File: config.mk
export PLATFORM = ihp-sg13g2
export DESIGN_NAME = voice_allocator
export DESIGN_NICKNAME = d
export VERILOG_FILES = /design/src/rtl/synth_pkg.sv /design/src/rtl/key_edge_detect.sv /design/src/rtl/voice_allocator.sv
export SDC_FILE = /design/constraint.sdc
export NUM_CORES = 1
export LEC_CHECK = 0
export BUFFER_PORTS_ARGS = -buffer_cell sg13g2_buf_4
export CAP_MARGIN = 20
export CORE_MARGIN = 22
export CORE_UTILIZATION = 48
export DETAILED_ROUTE_END_ITERATION = 8
export PLACE_DENSITY_LB_ADDON = 0.2
export SLEW_MARGIN = 40
export SYNTH_ARGS = -nofsm -noshare
export SYNTH_HDL_FRONTEND = slang
export SYNTH_SLANG_ARGS = --single-unit
File: constraint.sdc
create_clock -name clk -period 1.07 [get_ports clk]
set_input_delay 0.214 -clock clk [delete_from_list [all_inputs] [get_ports clk]]
set_output_delay 0.214 -clock clk [all_outputs]
set_load 0.02 [all_outputs]
File: src/rtl/synth_pkg.sv
// Shared sizing constants for the voice allocator and its key edge detector.
package synth_pkg;

  localparam int NUM_KEYS   = 4;
  localparam int NUM_VOICES = 2;
  localparam int KEY_W      = 2;
  localparam int DROP_W     = 4;

  localparam logic [DROP_W-1:0] DROP_MAX = 4'd15;

  typedef logic [KEY_W-1:0] key_idx_t;

endpackage

File: src/rtl/key_edge_detect.sv
// Press/release detection on debounced key levels. The first edge after reset
// only loads key_prev, so keys held through reset do not count as presses.
module key_edge_detect #(
  parameter int NUM_KEYS = synth_pkg::NUM_KEYS
) (
  input  logic                clk,
  input  logic                reset_n,
  input  logic [NUM_KEYS-1:0] key_state,
  output logic [NUM_KEYS-1:0] press,
  output logic [NUM_KEYS-1:0] rel
);

  logic [NUM_KEYS-1:0] key_prev;
  logic                armed;

  always_ff @(posedge clk or negedge reset_n) begin
    if (!reset_n) begin
      key_prev <= '0;
      armed    <= 1'b0;
    end else begin
      key_prev <= key_state;
      armed    <= 1'b1;
    end
  end

  assign press = armed ? (key_state & ~key_prev) : '0;
  assign rel   = armed ? (~key_state & key_prev) : '0;

endmodule

File: src/rtl/voice_allocator.sv
// Shares NUM_VOICES tone voices between NUM_KEYS keys, serving one pending press per cycle.
// Define VOICE_STEAL_EN to steal the oldest voice when none is free; otherwise such presses are dropped.
module voice_allocator #(
  parameter int NUM_KEYS   = synth_pkg::NUM_KEYS,
  parameter int NUM_VOICES = synth_pkg::NUM_VOICES
) (
  input  logic                                  clk,
  input  logic                                  reset_n,
  input  logic [NUM_KEYS-1:0]                   key_state,
  output logic [NUM_VOICES-1:0]                 voice_active,
  output logic [NUM_VOICES*synth_pkg::KEY_W-1:0] voice_key,
  output logic [NUM_VOICES-1:0]                 voice_on,
  output logic [NUM_VOICES-1:0]                 voice_off,
  output logic                                  busy,
  output logic [synth_pkg::DROP_W-1:0]          drop_count
);

  localparam int KW = synth_pkg::KEY_W;

  logic [NUM_KEYS-1:0]   press;
  logic [NUM_KEYS-1:0]   rel;
  logic [NUM_KEYS-1:0]   pending;
  logic [NUM_KEYS-1:0]   cand;
  logic [NUM_KEYS-1:0]   serve_oh;
  logic                  serve_vld;
  synth_pkg::key_idx_t   serve_key;
  logic [NUM_VOICES-1:0] free_oh;
  logic                  free_vld;
  logic [NUM_VOICES-1:0] target_oh;

  key_edge_detect #(.NUM_KEYS(NUM_KEYS)) u_edge (
    .clk       (clk),
    .reset_n   (reset_n),
    .key_state (key_state),
    .press     (press),
    .rel       (rel)
  );

  // A key released at this edge is no longer a candidate even if still pending.
  always_comb begin
    cand      = pending & ~rel;
    serve_oh  = '0;
    serve_key = '0;
    serve_vld = 1'b0;
    for (int k = 0; k < NUM_KEYS; k++) begin
      if (cand[k] && !serve_vld) begin
        serve_vld   = 1'b1;
        serve_oh[k] = 1'b1;
        serve_key   = synth_pkg::key_idx_t'(k);
      end
    end
    free_oh  = '0;
    free_vld = 1'b0;
    for (int v = 0; v < NUM_VOICES; v++) begin
      if (!voice_active[v] && !free_vld) begin
        free_vld   = 1'b1;
        free_oh[v] = 1'b1;
      end
    end
  end

`ifdef VOICE_STEAL_EN
  // older[i][j] set means voice i was allocated before voice j.
  logic [NUM_VOICES-1:0][NUM_VOICES-1:0] older;
  logic [NUM_VOICES-1:0]                 victim_oh;

  always_comb begin
    victim_oh = '0;
    for (int v = 0; v < NUM_VOICES; v++) begin
      victim_oh[v] = 1'b1;
      for (int u = 0; u < NUM_VOICES; u++) begin
        if (u != v && !older[v][u]) victim_oh[v] = 1'b0;
      end
    end
  end

  assign target_oh = free_vld ? free_oh : victim_oh;

  always_ff @(posedge clk or negedge reset_n) begin
    if (!reset_n) begin
      older <= '0;
    end else if (serve_vld) begin
      for (int v = 0; v < NUM_VOICES; v++) begin
        if (target_oh[v]) begin
          for (int u = 0; u < NUM_VOICES; u++) begin
            if (u != v) begin
              older[u][v] <= 1'b1;
              older[v][u] <= 1'b0;
            end
          end
        end
      end
    end
  end
`else
  assign target_oh = free_oh;
`endif

  // Voices freed by release are not in free_oh until the next edge.
  always_ff @(posedge clk or negedge reset_n) begin
    if (!reset_n) begin
      pending      <= '0;
      voice_active <= '0;
      voice_key    <= '0;
      voice_on     <= '0;
      voice_off    <= '0;
      drop_count   <= '0;
    end else begin
      voice_on  <= '0;
      voice_off <= '0;
      pending   <= (pending | press) & ~rel & ~serve_oh;
      for (int v = 0; v < NUM_VOICES; v++) begin
        if (voice_active[v] && rel[voice_key[v*KW +: KW]]) begin
          voice_active[v] <= 1'b0;
          voice_off[v]    <= 1'b1;
        end
      end
      if (serve_vld) begin
        if (|target_oh) begin
          for (int v = 0; v < NUM_VOICES; v++) begin
            if (target_oh[v]) begin
              voice_active[v]       <= 1'b1;
              voice_key[v*KW +: KW] <= serve_key;
              voice_on[v]           <= 1'b1;
`ifdef VOICE_STEAL_EN
              if (!free_vld) voice_off[v] <= 1'b1;
`endif
            end
          end
        end else if (drop_count != synth_pkg::DROP_MAX) begin
          drop_count <= drop_count + 4'd1;
        end
      end
    end
  end

  assign busy = |pending;

endmodule

# [Yosys cells after proc, flatten, opt, wreduce, memory -nomap -nowiden]
# Index checks and enable logic that the tools add are counted.
[classes] bitwise=12 n_mux=29 multipliers=0 order_cmp=2 n_shift=0 add_sub_neg=1 eq_ne=1 n_reduce_logical=15 n_div=0
[op_table] cell="$and A4 B4 Y4" n=5
[op_table] cell="$mux W1" n=19
[op_table] cell="$not A4 Y4" n=4
[op_table] cell="$mux W2" n=6
[op_table] cell="$reduce_and A3 Y1" n=3
[op_table] cell="$mux W4" n=2
[op_table] cell="$logic_and A1 B1 Y1" n=6
[op_table] cell="$lt A2 B3 Y1 const B" n=2
[op_table] cell="$add A4 B1 Y4 const B" n=1
[op_table] cell="$bmux W1 S2" n=2
[op_table] cell="$logic_not A1 Y1" n=4
[op_table] cell="$ne A4 B4 Y1 const B" n=1
[op_table] cell="$or A4 B4 Y4" n=1
[op_table] cell="$reduce_or A4 Y1" n=1
[op_table] cell="$not A1 Y1" n=2
[op_table] cell="$reduce_or A2 Y1" n=1
[word_totals] ramBits=0 latch_bits=0 out_inout_bits=15 input_bits=6 n_memories=0 ff_bits=23 mem_bits_ro=0 word_cells=69

# [Logic depth before layout (Yosys ltp)]
# Gate-level depths: netlist of the first run.
[depth] depth_word=17 depth_mapped=5 mapped_depth_nobuf=4

# [Cells and area by module]
# A second synthesis of the first run with hierarchy kept.
[unflattened] hier_cells=91 hier_area_um2=1905.1
[by_module_without_submodules] module="voice_allocator" n_inst=1 seq_area_each_um2=881.8 cells_per_inst=72 area_per_inst_um2=1482.4
[by_module_without_submodules] module="key_edge_detect" n_inst=1 seq_area_each_um2=244.9 cells_per_inst=19 area_per_inst_um2=422.8

# [Worst setup path after synthesis of the first run]
# OpenSTA, ideal clock, no wires.
[synth_timing] kind="register to register" startpoint="register u_edge.armed" endpoint="register drop_count[2] (netlist name)" setup_time_ps=118 path_stages_with_launch=5 arrival_time_ps=930 path_buffers=0 synth_period_minus_slack_ps=1048 required_time_ps=952 setup_slack_ps=22 path_cell_list="dfrbpq_1 nand3b_1 a22oi_1 a21oi_1 mux2_1"
[synth_via] elab_chain_len=14
[synth_lines] element="start, declared" line="key_edge_detect.sv:14" rtl="logic armed;"
[synth_lines] element="start signal, assigned" line="key_edge_detect.sv:19" rtl="armed <= 1'b0;"
[synth_lines] element="start signal, assigned" line="key_edge_detect.sv:22" rtl="armed <= 1'b1;"
[synth_lines] element="$mux W4 (*)" line="key_edge_detect.sv:27" rtl="assign rel = armed ? (~key_state & key_prev) : '0;"
[synth_lines] element="$not A4 Y4 (*)" line="voice_allocator.sv:41" rtl="cand = pending & ~rel;"
[synth_lines] element="$and A4 B4 Y4 (*)" line="voice_allocator.sv:41"
[synth_lines] element="$mux W1" line="voice_allocator.sv:46" rtl="if (cand[k] && !serve_vld) begin"
[synth_lines] element="$logic_not A1 Y1" line="voice_allocator.sv:46"
[synth_lines] element="$logic_and A1 B1 Y1" line="voice_allocator.sv:46"
[synth_lines] element="$mux W1" line="voice_allocator.sv:46"
[synth_lines] element="$logic_not A1 Y1" line="voice_allocator.sv:46"
[synth_lines] element="$logic_and A1 B1 Y1" line="voice_allocator.sv:46"
[synth_lines] element="$mux W1" line="voice_allocator.sv:46"
[synth_lines] element="$logic_not A1 Y1" line="voice_allocator.sv:46"
[synth_lines] element="$logic_and A1 B1 Y1" line="voice_allocator.sv:46"
[synth_lines] element="$mux W1 (*)" line="voice_allocator.sv:46"
[synth_lines] element="$reduce_and A3 Y1 (no line) (*)"
[synth_lines] element="end signal, assigned" line="voice_allocator.sv:131" rtl="drop_count <= drop_count + 4'd1;"
[synth_lines] element="end, declared" line="voice_allocator.sv:15" rtl="output logic [synth_pkg::DROP_W-1:0] drop_count"
# Every way passes the cells marked *; elsewhere a longest branch is shown, timed or not.
# A chain may end at the register's enable or synchronous reset.

# [Final worst setup path of the first run]
[layout_timing] startpoint="register u_edge.armed" endpoint="register voice_key[2] (netlist name)"
[layout_via] elab_chain_len=14 elab_cells_between_ends=17 cone_classes="mux: 8; bitwise: 2; reduce/logical: 7"
[layout_lines] element="$mux W4 (*)" line="key_edge_detect.sv:27"
[layout_lines] element="$not A4 Y4 (*)" line="voice_allocator.sv:41"
[layout_lines] element="$and A4 B4 Y4 (*)" line="voice_allocator.sv:41"
[layout_lines] element="$mux W1" line="voice_allocator.sv:46"
[layout_lines] element="$logic_not A1 Y1" line="voice_allocator.sv:46"
[layout_lines] element="$logic_and A1 B1 Y1" line="voice_allocator.sv:46"
[layout_lines] element="$mux W1" line="voice_allocator.sv:46"
[layout_lines] element="$logic_not A1 Y1" line="voice_allocator.sv:46"
[layout_lines] element="$logic_and A1 B1 Y1" line="voice_allocator.sv:46"
[layout_lines] element="$mux W1" line="voice_allocator.sv:46"
[layout_lines] element="$logic_not A1 Y1" line="voice_allocator.sv:46"
[layout_lines] element="$logic_and A1 B1 Y1" line="voice_allocator.sv:46"
[layout_lines] element="$mux W1" line="voice_allocator.sv:46"
[layout_lines] element="$reduce_and A3 Y1 (no line)"
[layout_lines] element="end signal, assigned by index" line="voice_allocator.sv:123" rtl="voice_key[v*KW +: KW] <= serve_key;"
[layout_lines] element="end, declared" line="voice_allocator.sv:11" rtl="output logic [NUM_VOICES*synth_pkg::KEY_W-1:0] voice_key,"
# Marks and branches as above.

==> flow_summary.json, run 1 <==
{
  "r2r_slack_ps": 80,
  "grt_max_degree": 9,
  "max_cap_viol_count": 0,
  "ys_types": 24,
  "reg2reg_to": "voice_key[2]",
  "place_ws_ps": 14.9,
  "status": "finished clean",
  "grt_util_all_layers_pct": 4.21,
  "ant_nets": 0,
  "rsz0062_at_grt": "false",
  "grt_pass1_wl_um": 4920,
  "place_hpwl_um": 2560,
  "vias_per_cell": 5.88,
  "metal3_length_um": 1340,
  "drt-pass1-iter-count": 4,
  "ys_seq_area_share_pct": 60.9,
  "io_pins": 21,
  "root_buffer": "buf_2",
  "setup_slack_ps": 77.1,
  "dpl_cell_area_mm2": 0.00223,
  "drv_fanout": 0,
  "rows": 16,
  "hold_ws_ps": 100,
  "port_buffers": 20,
  "cts_tree": "done",
  "drt-metal2-wl_um": 1840,
  "syn-cell-area_mm2": 0.00185,
  "route.metal4.wl_um": 8,
  "fin_setup_tns_ps": 0,
  "r2r_start": "u_edge.armed",
  "clock-skew-final_ps": 4.65,
  "grt-ovfl-total": 0,
  "avgSynthCellArea_um2": 19.5,
  "cts.sinks": 23,
  "die_area_mm2": 0.0112,
  "n_fill_cell": 187,
  "hold_path_class": "in2reg",
  "antenna_found_initial": 0,
  "period_minus_slack_ps": 993,
  "syn_inst": 95,
  "worstSetupStartpoint": "u_edge.armed",
  "path_clk_slew_ps": 60,
  "start_util_pct": 49.4,
  "setup-violations-final": 0,
  "worstMarginPinSlew_ps": 221,
  "finish.instance_area_mm2": 0.00229,
  "p_leak_nw": 106,
  "drc": 0,
  "r2r_cells": 5,
  "cts_hold_buf": 0,
  "taps": 0,
  "clock_latency_ps": 200,
  "dieWidth_um": 106,
  "hold_viol": 0,
  "clk_path_buf_depth": 2,
  "cts_made_buffers": 5,
  "fin_nets": 139,
  "relSlewSlack_pct": 91.2,
  "core_mm2": 0.00374,
  "first_iter_violations": 49,
  "post-route-period-util_pct": 92.8,
  "cp.arrival_ps": 1060,
  "start_kind": "flop",
  "antenna_cells": 0,
  "syn_nets": 101,
  "die_y_um": 106,
  "drive_gt1_share_pct": 22.0,
  "critical_path_class": "reg2reg",
  "area_growth_pct": 23.8,
  "ys_ff_latch": 23,
  "fmax_ghz": 1.01,
  "post_drt_wl_per_cell_um": 24.1,
  "critPathCaptureType": "flop",
  "critPathRequiredTime_ps": 1140,
  "place_congestion": 0.484,
  "h-tree-depth": 2,
  "cp_max_fo": 7,
  "wl_um": 3180,
  "ir_worst_vdd_uv": 8240,
  "ys_warn_count": 1,
  "grt_pass1_vias": 797,
  "slew_viol_final": 0,
  "crit_path_end": "voice_key[2]",
  "powerDensity_mw_per_mm2": 1170,
  "vias": 776
}
## critical path, stage by stage, from the launching register on
cell and delay (ps):
dfrbpq_2 230, nand3b_1 110, buf_1 120, and2_1 110, o21ai_1 160, a22oi_1 130
## report_power, final
part / internal [mW] / switching (mW) / total (mW)
Clock: 0.0962 / 0.170 / 0.266
Combinational: 0.430 / 0.378 / 0.808
Sequential: 1.46 / 0.146 / 1.61
Total: 1.99 / 0.694 / 2.68
## cells in the final DEF, fill, tap and decap left out, types with 2 or more instances in the layout
master,instances
and2_1,3
nand4_1,2
a21o_1,4
nand2b_1,3
mux2_1,2
dfrbpq_1,22
buf_2,6
o21ai_1,3
nor2_1,5
a22oi_1,5
buf_4,20
a21oi_1,6
mux4_1,2
nand3b_1,5
nand2_1,8
nand3_1,2
inv_1,14
buf_1,10
## routing by layer
metal / vias up / track usage, % / share of wire, %
Metal1: 421 / - / -
Metal2: 351 / 11.0 / 58
Metal3: 4 / 6.42 / 42
Metal4: 0 / 0 / 0.25
Metal5: - / 0 / 0
## flip-flops by register name, indices dropped and copies added, names as in the netlist
register	flops
drop_count	4
pending	4
u_edge.armed	1
u_edge.key_prev	4
voice_active	2
voice_key	4
voice_off	2
voice_on	2
## how the worst min path moves through the flow
stage,startpoint,end,slack (ps),depth (start not counted)
floorplan,u_edge.key_prev[0],pending[0],240,1
global placement,u_edge.key_prev[0],pending[0],240,1
detailed placement,u_edge.key_prev[0],pending[0],250,1
CTS,key_state[3],u_edge.key_prev[3],100,1
global route,key_state[1],u_edge.key_prev[1],80,1
finish,key_state[3],u_edge.key_prev[3],100,1
## cell type report
type / count / area (um^2) / area share (%)
Clock inverter: 1 / 5.44 / 0.238
Multi-Input combinational cell: 57 / 637 / 27.8
Timing Repair Buffer: 32 / 396 / 17.3
Inverter: 13 / 70.8 / 3.09
Sequential cell: 23 / 1130 / 49.3
Tie cell: 1 / 7.26 / 0.317
Clock buffer: 5 / 45.4 / 1.98
## cell usage after synthesis (all sizes together)
library cell	instances	area, um^2
dfrbpq	23	1130
inv	13	70.8
nand2	8	58.1
a21oi	7	68.9
a22oi	5	54.2
nand3b	5	63.5
nor2	5	36.3
a21o	4	50.8
and2	3	27.2
nand2b	3	27.2
o21ai	3	27.2
mux2	2	36.3
mux4	2	76.2
nand3	2	18.1
nand4	2	21.8
a221oi	1	14.5
and3	1	12.7
buf	1	7.26
nor3	1	9.07
nor4	1	10.9
or2	1	9.07
or4	1	14.5
tiehi	1	7.26
## metrics by stage
step	total power, mW	cells	utilization, %
2_1_floorplan	2.03	95	-
3_3_place_gp	2.42	125	59.5
3_5_place_dp	2.45	125	59.5
4_1_cts	2.71	131	60.9
5_1_grt	2.82	132	61.1
6_report	2.68	132	61.1
## cells by family after synthesis
| logic type | count (synthesis) | synth area share (%) |
|---|---|---|
| AND/OR/NAND/NOR | 33 | 16.7 |
| multiplexers | 4 | 6.09 |
| buffers and inverters | 14 | 4.22 |
| AO/OA/AOI/OAI | 20 | 11.7 |
| other | 1 | 0.393 |
| flip-flops | 23 | 60.9 |
## repair_timing
action                     4_1_cts  5_1_grt
setup buffers                    0        1
resized for setup                0        1
setup endpoints to repair        0        7
Note: power is estimated with default switching activity, not from simulation.
==> run 2: changes to the inputs <==
--- a/config.mk
+++ b/config.mk
@@ -10,6 +10,8 @@
 export CORE_MARGIN = 22
 export CORE_UTILIZATION = 48
 export DETAILED_ROUTE_END_ITERATION = 8
+export HOLD_SLACK_MARGIN = 0.1
+export MAX_ROUTING_LAYER = Metal4
 export PLACE_DENSITY_LB_ADDON = 0.2
 export SLEW_MARGIN = 40
 export SYNTH_ARGS = -nofsm -noshare
==> flow_summary.json, run 2 (same netlist as run 1, synthesis figures left out) <==
{
  "fin_setup_tns_ps": 0,
  "grt_pass1_vias": 808,
  "critPathCaptureType": "flop",
  "cts_made_buffers": 5,
  "clock_latency_ps": 200,
  "drc": 0,
  "hp-start": "key_state[0]",
  "rsz0062_at_grt": "false",
  "antenna_cells": 0,
  "place_congestion": 0.597,
  "p_leak_nw": 104,
  "taps": 0,
  "area_growth_pct": 27.4,
  "final_common_cell": "dfrbpq_1",
  "fmax_ghz": 1.01,
  "cts_tree": "done",
  "dieWidth_um": 106,
  "cpLargestDelayFamily": "compound AO/OA/AOI/OAI gates",
  "relSlewSlack_pct": 91.2,
  "clock-skew-final_ps": 5.56,
  "layout_common_cells": "dfrbpq_1, buf_4, inv_1",
  "die_area_mm2": 0.0112,
  "max_cap_viol_count": 0,
  "multiInputGateArea_um2": 637,
  "critPathRequiredTime_ps": 1140,
  "io_pins": 21,
  "drt-pass1-iter-count": 5,
  "fin_nets": 143,
  "wl_um": 3240,
  "post_drt_wl_per_cell_um": 23.8,
  "start_kind": "flop",
  "period_minus_slack_ps": 991,
  "clk_path_buf_depth": 2,
  "r2r_cells": 5,
  "ant_nets": 0,
  "n_fill_cell": 183,
  "hold_viol": 0,
  "holdPathEnd": "pending[0]",
  "drv_fanout": 0,
  "h-tree-depth": 2,
  "path_cells": "nand3b_1 > buf_1 > and2_1 > o21ai_1 > a22oi_1",
  "slew_viol_final": 0,
  "hold_path_class": "in2reg",
  "worst_path_max_delay_cell": "dfrbpq_2",
  "root_buffer": "buf_2",
  "path_clk_slew_ps": 60,
  "path_buf_inv": 1,
  "die_y_um": 106,
  "rows": 16,
  "start_util_pct": 49.4,
  "grt_max_degree": 9,
  "cp.arrival_ps": 1060,
  "r2r_slack_ps": 80,
  "r2r_start": "u_edge.armed",
  "powerDensity_mw_per_mm2": 1140,
  "vias": 794,
  "port_buffers": 20,
  "post-route-period-util_pct": 92.6,
  "status": "finished clean",
  "ir_worst_vdd_uv": 8240,
  "min_path_cells": 3,
  "vias_per_cell": 5.84,
  "drive_gt1_share_pct": 21.3,
  "grt_util_all_layers_pct": 5.99,
  "worstMarginPinSlew_ps": 220,
  "core_mm2": 0.00374,
  "first_iter_violations": 71,
  "power.total_mw": 2.69,
  "regArea_mm2": 0.00113,
  "critical_path_class": "reg2reg",
  "cp_max_fo": 7,
  "place_hpwl_um": 2560,
  "cts.sinks": 23,
  "grt-ovfl-total": 0,
  "setup-violations-final": 0,
  "reg2reg_to": "voice_key[2]",
  "antenna_found_initial": 0,
  "grt_pass1_wl_um": 5010,
  "cpPeakStageDelay_ps": 230
}
[run 2: cell types whose count changed in the layout (fill, tap and decap cells not counted)]
cell,change
dlygate4sd3_1,+4
[run 2: worst min-delay path: stages]
cell	delay (ps)
buf_4	60
nand2_1	40
nor3_1	30
[run 2: cell type report]
type                    instances  area share, %
multi-input cells              57           27.0
repair buffers                 36           19.6
inverters                      13           3.00
clock buffers                   5           1.93
clock inverters                 1          0.231
tie cells                       1          0.308
flip-flops and latches         23           47.9
[run 2: worst max path at each step]
stage	cells past startpoint	start	slack, ps	end
floorplan	4	u_edge.armed	20	drop_count[2]
global placement	6	key_state[0]	9	pending[3]
detailed placement	6	key_state[1]	10	voice_key[2]
CTS	5	u_edge.armed	30	voice_key[2]
global route	5	u_edge.armed	3	pending[3]
finish	5	u_edge.armed	80	voice_key[2]
[run 2: stage by stage]
stage / cell area [um^2] / setup WS [ps] / utilization, % / hold WS (ps) / cells
after floorplan: 1850 / 22.0 / - / 235 / 95
after global placement: 2230 / 9.49 / 59.5 / 240 / 125
after detailed placement: 2230 / 14.9 / 59.5 / 252 / 125
after CTS: 2350 / 32.8 / 62.6 / 171 / 135
after global routing: 2360 / 2.65 / 62.9 / 159 / 136
final: 2360 / 78.9 / 62.9 / 172 / 136
[run 2: timing repair]
action | in CTS | in global routing
setup endpoints to repair | 0 | 8
hold endpoints to repair | 4 | 0
gates resized for setup | 0 | 1
setup buffers | 0 | 1
hold buffers | 4 | 0
[run 2: routing by layer]
| layer | vias to the layer above | routed length (um) | global-route usage (%) |
|---|---|---|---|
| Metal1 | 429 | - | - |
| Metal2 | 361 | 1870 | 11.4 |
| Metal3 | 4 | 1350 | 6.42 |
| Metal4 | 0 | 21 | 0 |
| Metal5 | - | 0 | - |
[run 2: power breakdown]
| part | switching, mW | total (mW) | internal, mW |
|---|---|---|---|
| logic | 0.379 | 0.816 | 0.438 |
| registers | 0.146 | 1.60 | 1.46 |
| clock network | 0.171 | 0.267 | 0.0962 |
| total | 0.695 | 2.69 | 1.99 |
==> run 3: changes to the inputs <==
--- a/config.mk
+++ b/config.mk
@@ -13,6 +13,7 @@
 export HOLD_SLACK_MARGIN = 0.1
 export MAX_ROUTING_LAYER = Metal4
 export PLACE_DENSITY_LB_ADDON = 0.2
+export SETUP_SLACK_MARGIN = 0.15
 export SLEW_MARGIN = 40
 export SYNTH_ARGS = -nofsm -noshare
 export SYNTH_HDL_FRONTEND = slang
==> flow_summary.json, run 3 (same netlist as run 1, synthesis figures left out) <==
{
  "fin_nets": 153,
  "core_mm2": 0.00374,
  "critical_path_class": "reg2reg",
  "critPathRequiredTime_ps": 1150,
  "worstMarginPinSlew_ps": 183,
  "drt-pass1-iter-count": 4,
  "cp.depth": 6,
  "h-tree-depth": 2,
  "port_buffers": 20,
  "grt_max_degree": 9,
  "vias_per_cell": 5.80,
  "drive_gt1_share_pct": 30.4,
  "cts_tree": "done",
  "clk_path_buf_depth": 2,
  "drv_fanout": 0,
  "die_y_um": 106,
  "drt-metal2-wl_um": 1850,
  "first_iter_violations": 53,
  "crit_path_frequent_cell": "nand2_1",
  "rows": 16,
  "path_buf_inv": 2,
  "multiInputGateArea_um2": 666,
  "n_fill_cell": 183,
  "grt-ovfl-total": 0,
  "top_layer": "Metal4",
  "p_leak_nw": 94.7,
  "place_inst": 126,
  "setup_slack_ps": 128,
  "antenna_found_initial": 0,
  "max_cap_viol_count": 0,
  "relSlewSlack_pct": 92.7,
  "place_congestion": 0.592,
  "area_growth_pct": 36.1,
  "hold_viol": 0,
  "place_ws_ps": 19.1,
  "clock-skew-final_ps": 10.5,
  "ant_nets": 0,
  "worst_path_max_delay_cell": "dfrbpq_2",
  "cts.sinks": 23,
  "metal3_length_um": 1490,
  "slew_viol_final": 0,
  "fin_util_pct": 67.2,
  "clock_latency_ps": 200,
  "cp_max_fo": 6,
  "worstSetupStartpoint": "u_edge.armed",
  "path_clk_slew_ps": 60,
  "rsz0062_at_grt": "true",
  "instances_no_fill": 148,
  "fin_setup_tns_ps": 0,
  "layout_common_cells": "buf_4, dfrbpq_1, buf_1",
  "critPathCaptureType": "flop",
  "regArea_mm2": 0.00113,
  "cp.arrival_ps": 1030,
  "powerDensity_mw_per_mm2": 1100,
  "io_pins": 21,
  "die_area_mm2": 0.0112,
  "fmax_ghz": 1.06,
  "ir_worst_vdd_uv": 4460,
  "setup-violations-final": 0,
  "vias": 858,
  "r2r_slack_ps": 130,
  "final_common_cell": "buf_4",
  "period_minus_slack_ps": 942,
  "grt_pass1_vias": 850,
  "path_cells": "nand3b_1 > buf_2 > buf_1 > mux4_1 > nand2_1 > nand2_1",
  "drc": 0,
  "antenna_cells": 0,
  "status": "finished clean",
  "cpPeakStageDelay_ps": 230,
  "root_buffer": "buf_2",
  "grt_util_all_layers_pct": 6.15,
  "route.metal4.wl_um": 56,
  "start_kind": "flop",
  "wl_um": 3400,
  "cts_made_buffers": 5,
  "place_hpwl_um": 2480,
  "start_util_pct": 49.4,
  "r2r_start": "u_edge.armed",
  "hold_path_class": "in2reg",
  "crit_path_end": "voice_active[1]",
  "post-route-period-util_pct": 88.0,
  "post_drt_wl_per_cell_um": 23.0,
  "reg2reg_to": "voice_active[1]",
  "taps": 0,
  "dieWidth_um": 106,
  "grt_pass1_wl_um": 5180,
  "r2r_cells": 6,
  "cpLargestDelayFamily": "flip-flops"
}
==> run 3: changes by cell type in the layout (fill, tap and decap cells not counted), moves of 2 or more <==
| cell | delta |
|---|---|
| buf_1 | +7 |
| a21oi_1 | -3 |
| a21oi_2 | +3 |
| buf_2 | +3 |
| dfrbpq_1 | -3 |
| dfrbpq_2 | +3 |
| buf_8 | +2 |
| nor2_1 | -2 |
| nor2_2 | +2 |
==> run 3: how the worst min path moves through the flow <==
stage	from	end	cells after the start
floorplan	u_edge.key_prev[0]	pending[0]	1
global placement	u_edge.key_prev[0]	pending[0]	1
detailed placement	u_edge.key_prev[0]	pending[0]	1
CTS	key_state[0]	pending[0]	3
global route	key_state[0]	pending[0]	3
finish	key_state[0]	pending[0]	3
==> run 3: final cells by class <==
type	count	share of cell area, %
clock buffers	7	2.38
inverters	13	2.88
repair buffers	46	22.7
clock inverters	1	0.216
flip-flops and latches	23	45.1
tie cells	1	0.288
multi-input cells	57	26.5
==> run 3: worst min-delay path, stage by stage <==
cell     delay (ps)
buf_4            60
nand2_1          30
nor3_1           30
==> run 3: power breakdown <==
| part | switching, mW | total (mW) | internal, mW |
|---|---|---|---|
| sequential | 0.145 | 1.61 | 1.46 |
| clock | 0.177 | 0.294 | 0.117 |
| combinational | 0.399 | 0.871 | 0.473 |
==> run 3: through the flow <==
stage	area [um^2]	hold slack (ps)	total power [mW]
5_1_grt	2520	154	2.91
3_5_place_dp	2250	251	2.45
4_1_cts	2420	159	2.75
6_report	2520	166	2.77
2_1_floorplan	1850	235	2.04
3_3_place_gp	2250	239	2.43
==> run 3: timing repair <==
| action | 4_1_cts | 5_1_grt |
|---|---|---|
| endpoints found under the setup margin | 11 | 18 |
| hold buffers | 4 | 0 |
| hold endpoints to repair | 4 | 0 |
| pin swaps | 10 | 9 |
| cloned | 0 | 0 |
| resized for setup | 5 | 11 |
| setup buffers | 4 | 6 |
==> run 3: layer usage <==
layer,global-route usage [%],vias to the layer above
Metal3,6.75,13
Metal2,11.5,390
Metal4,0,0
Metal1,-,455
Metal5,-,-
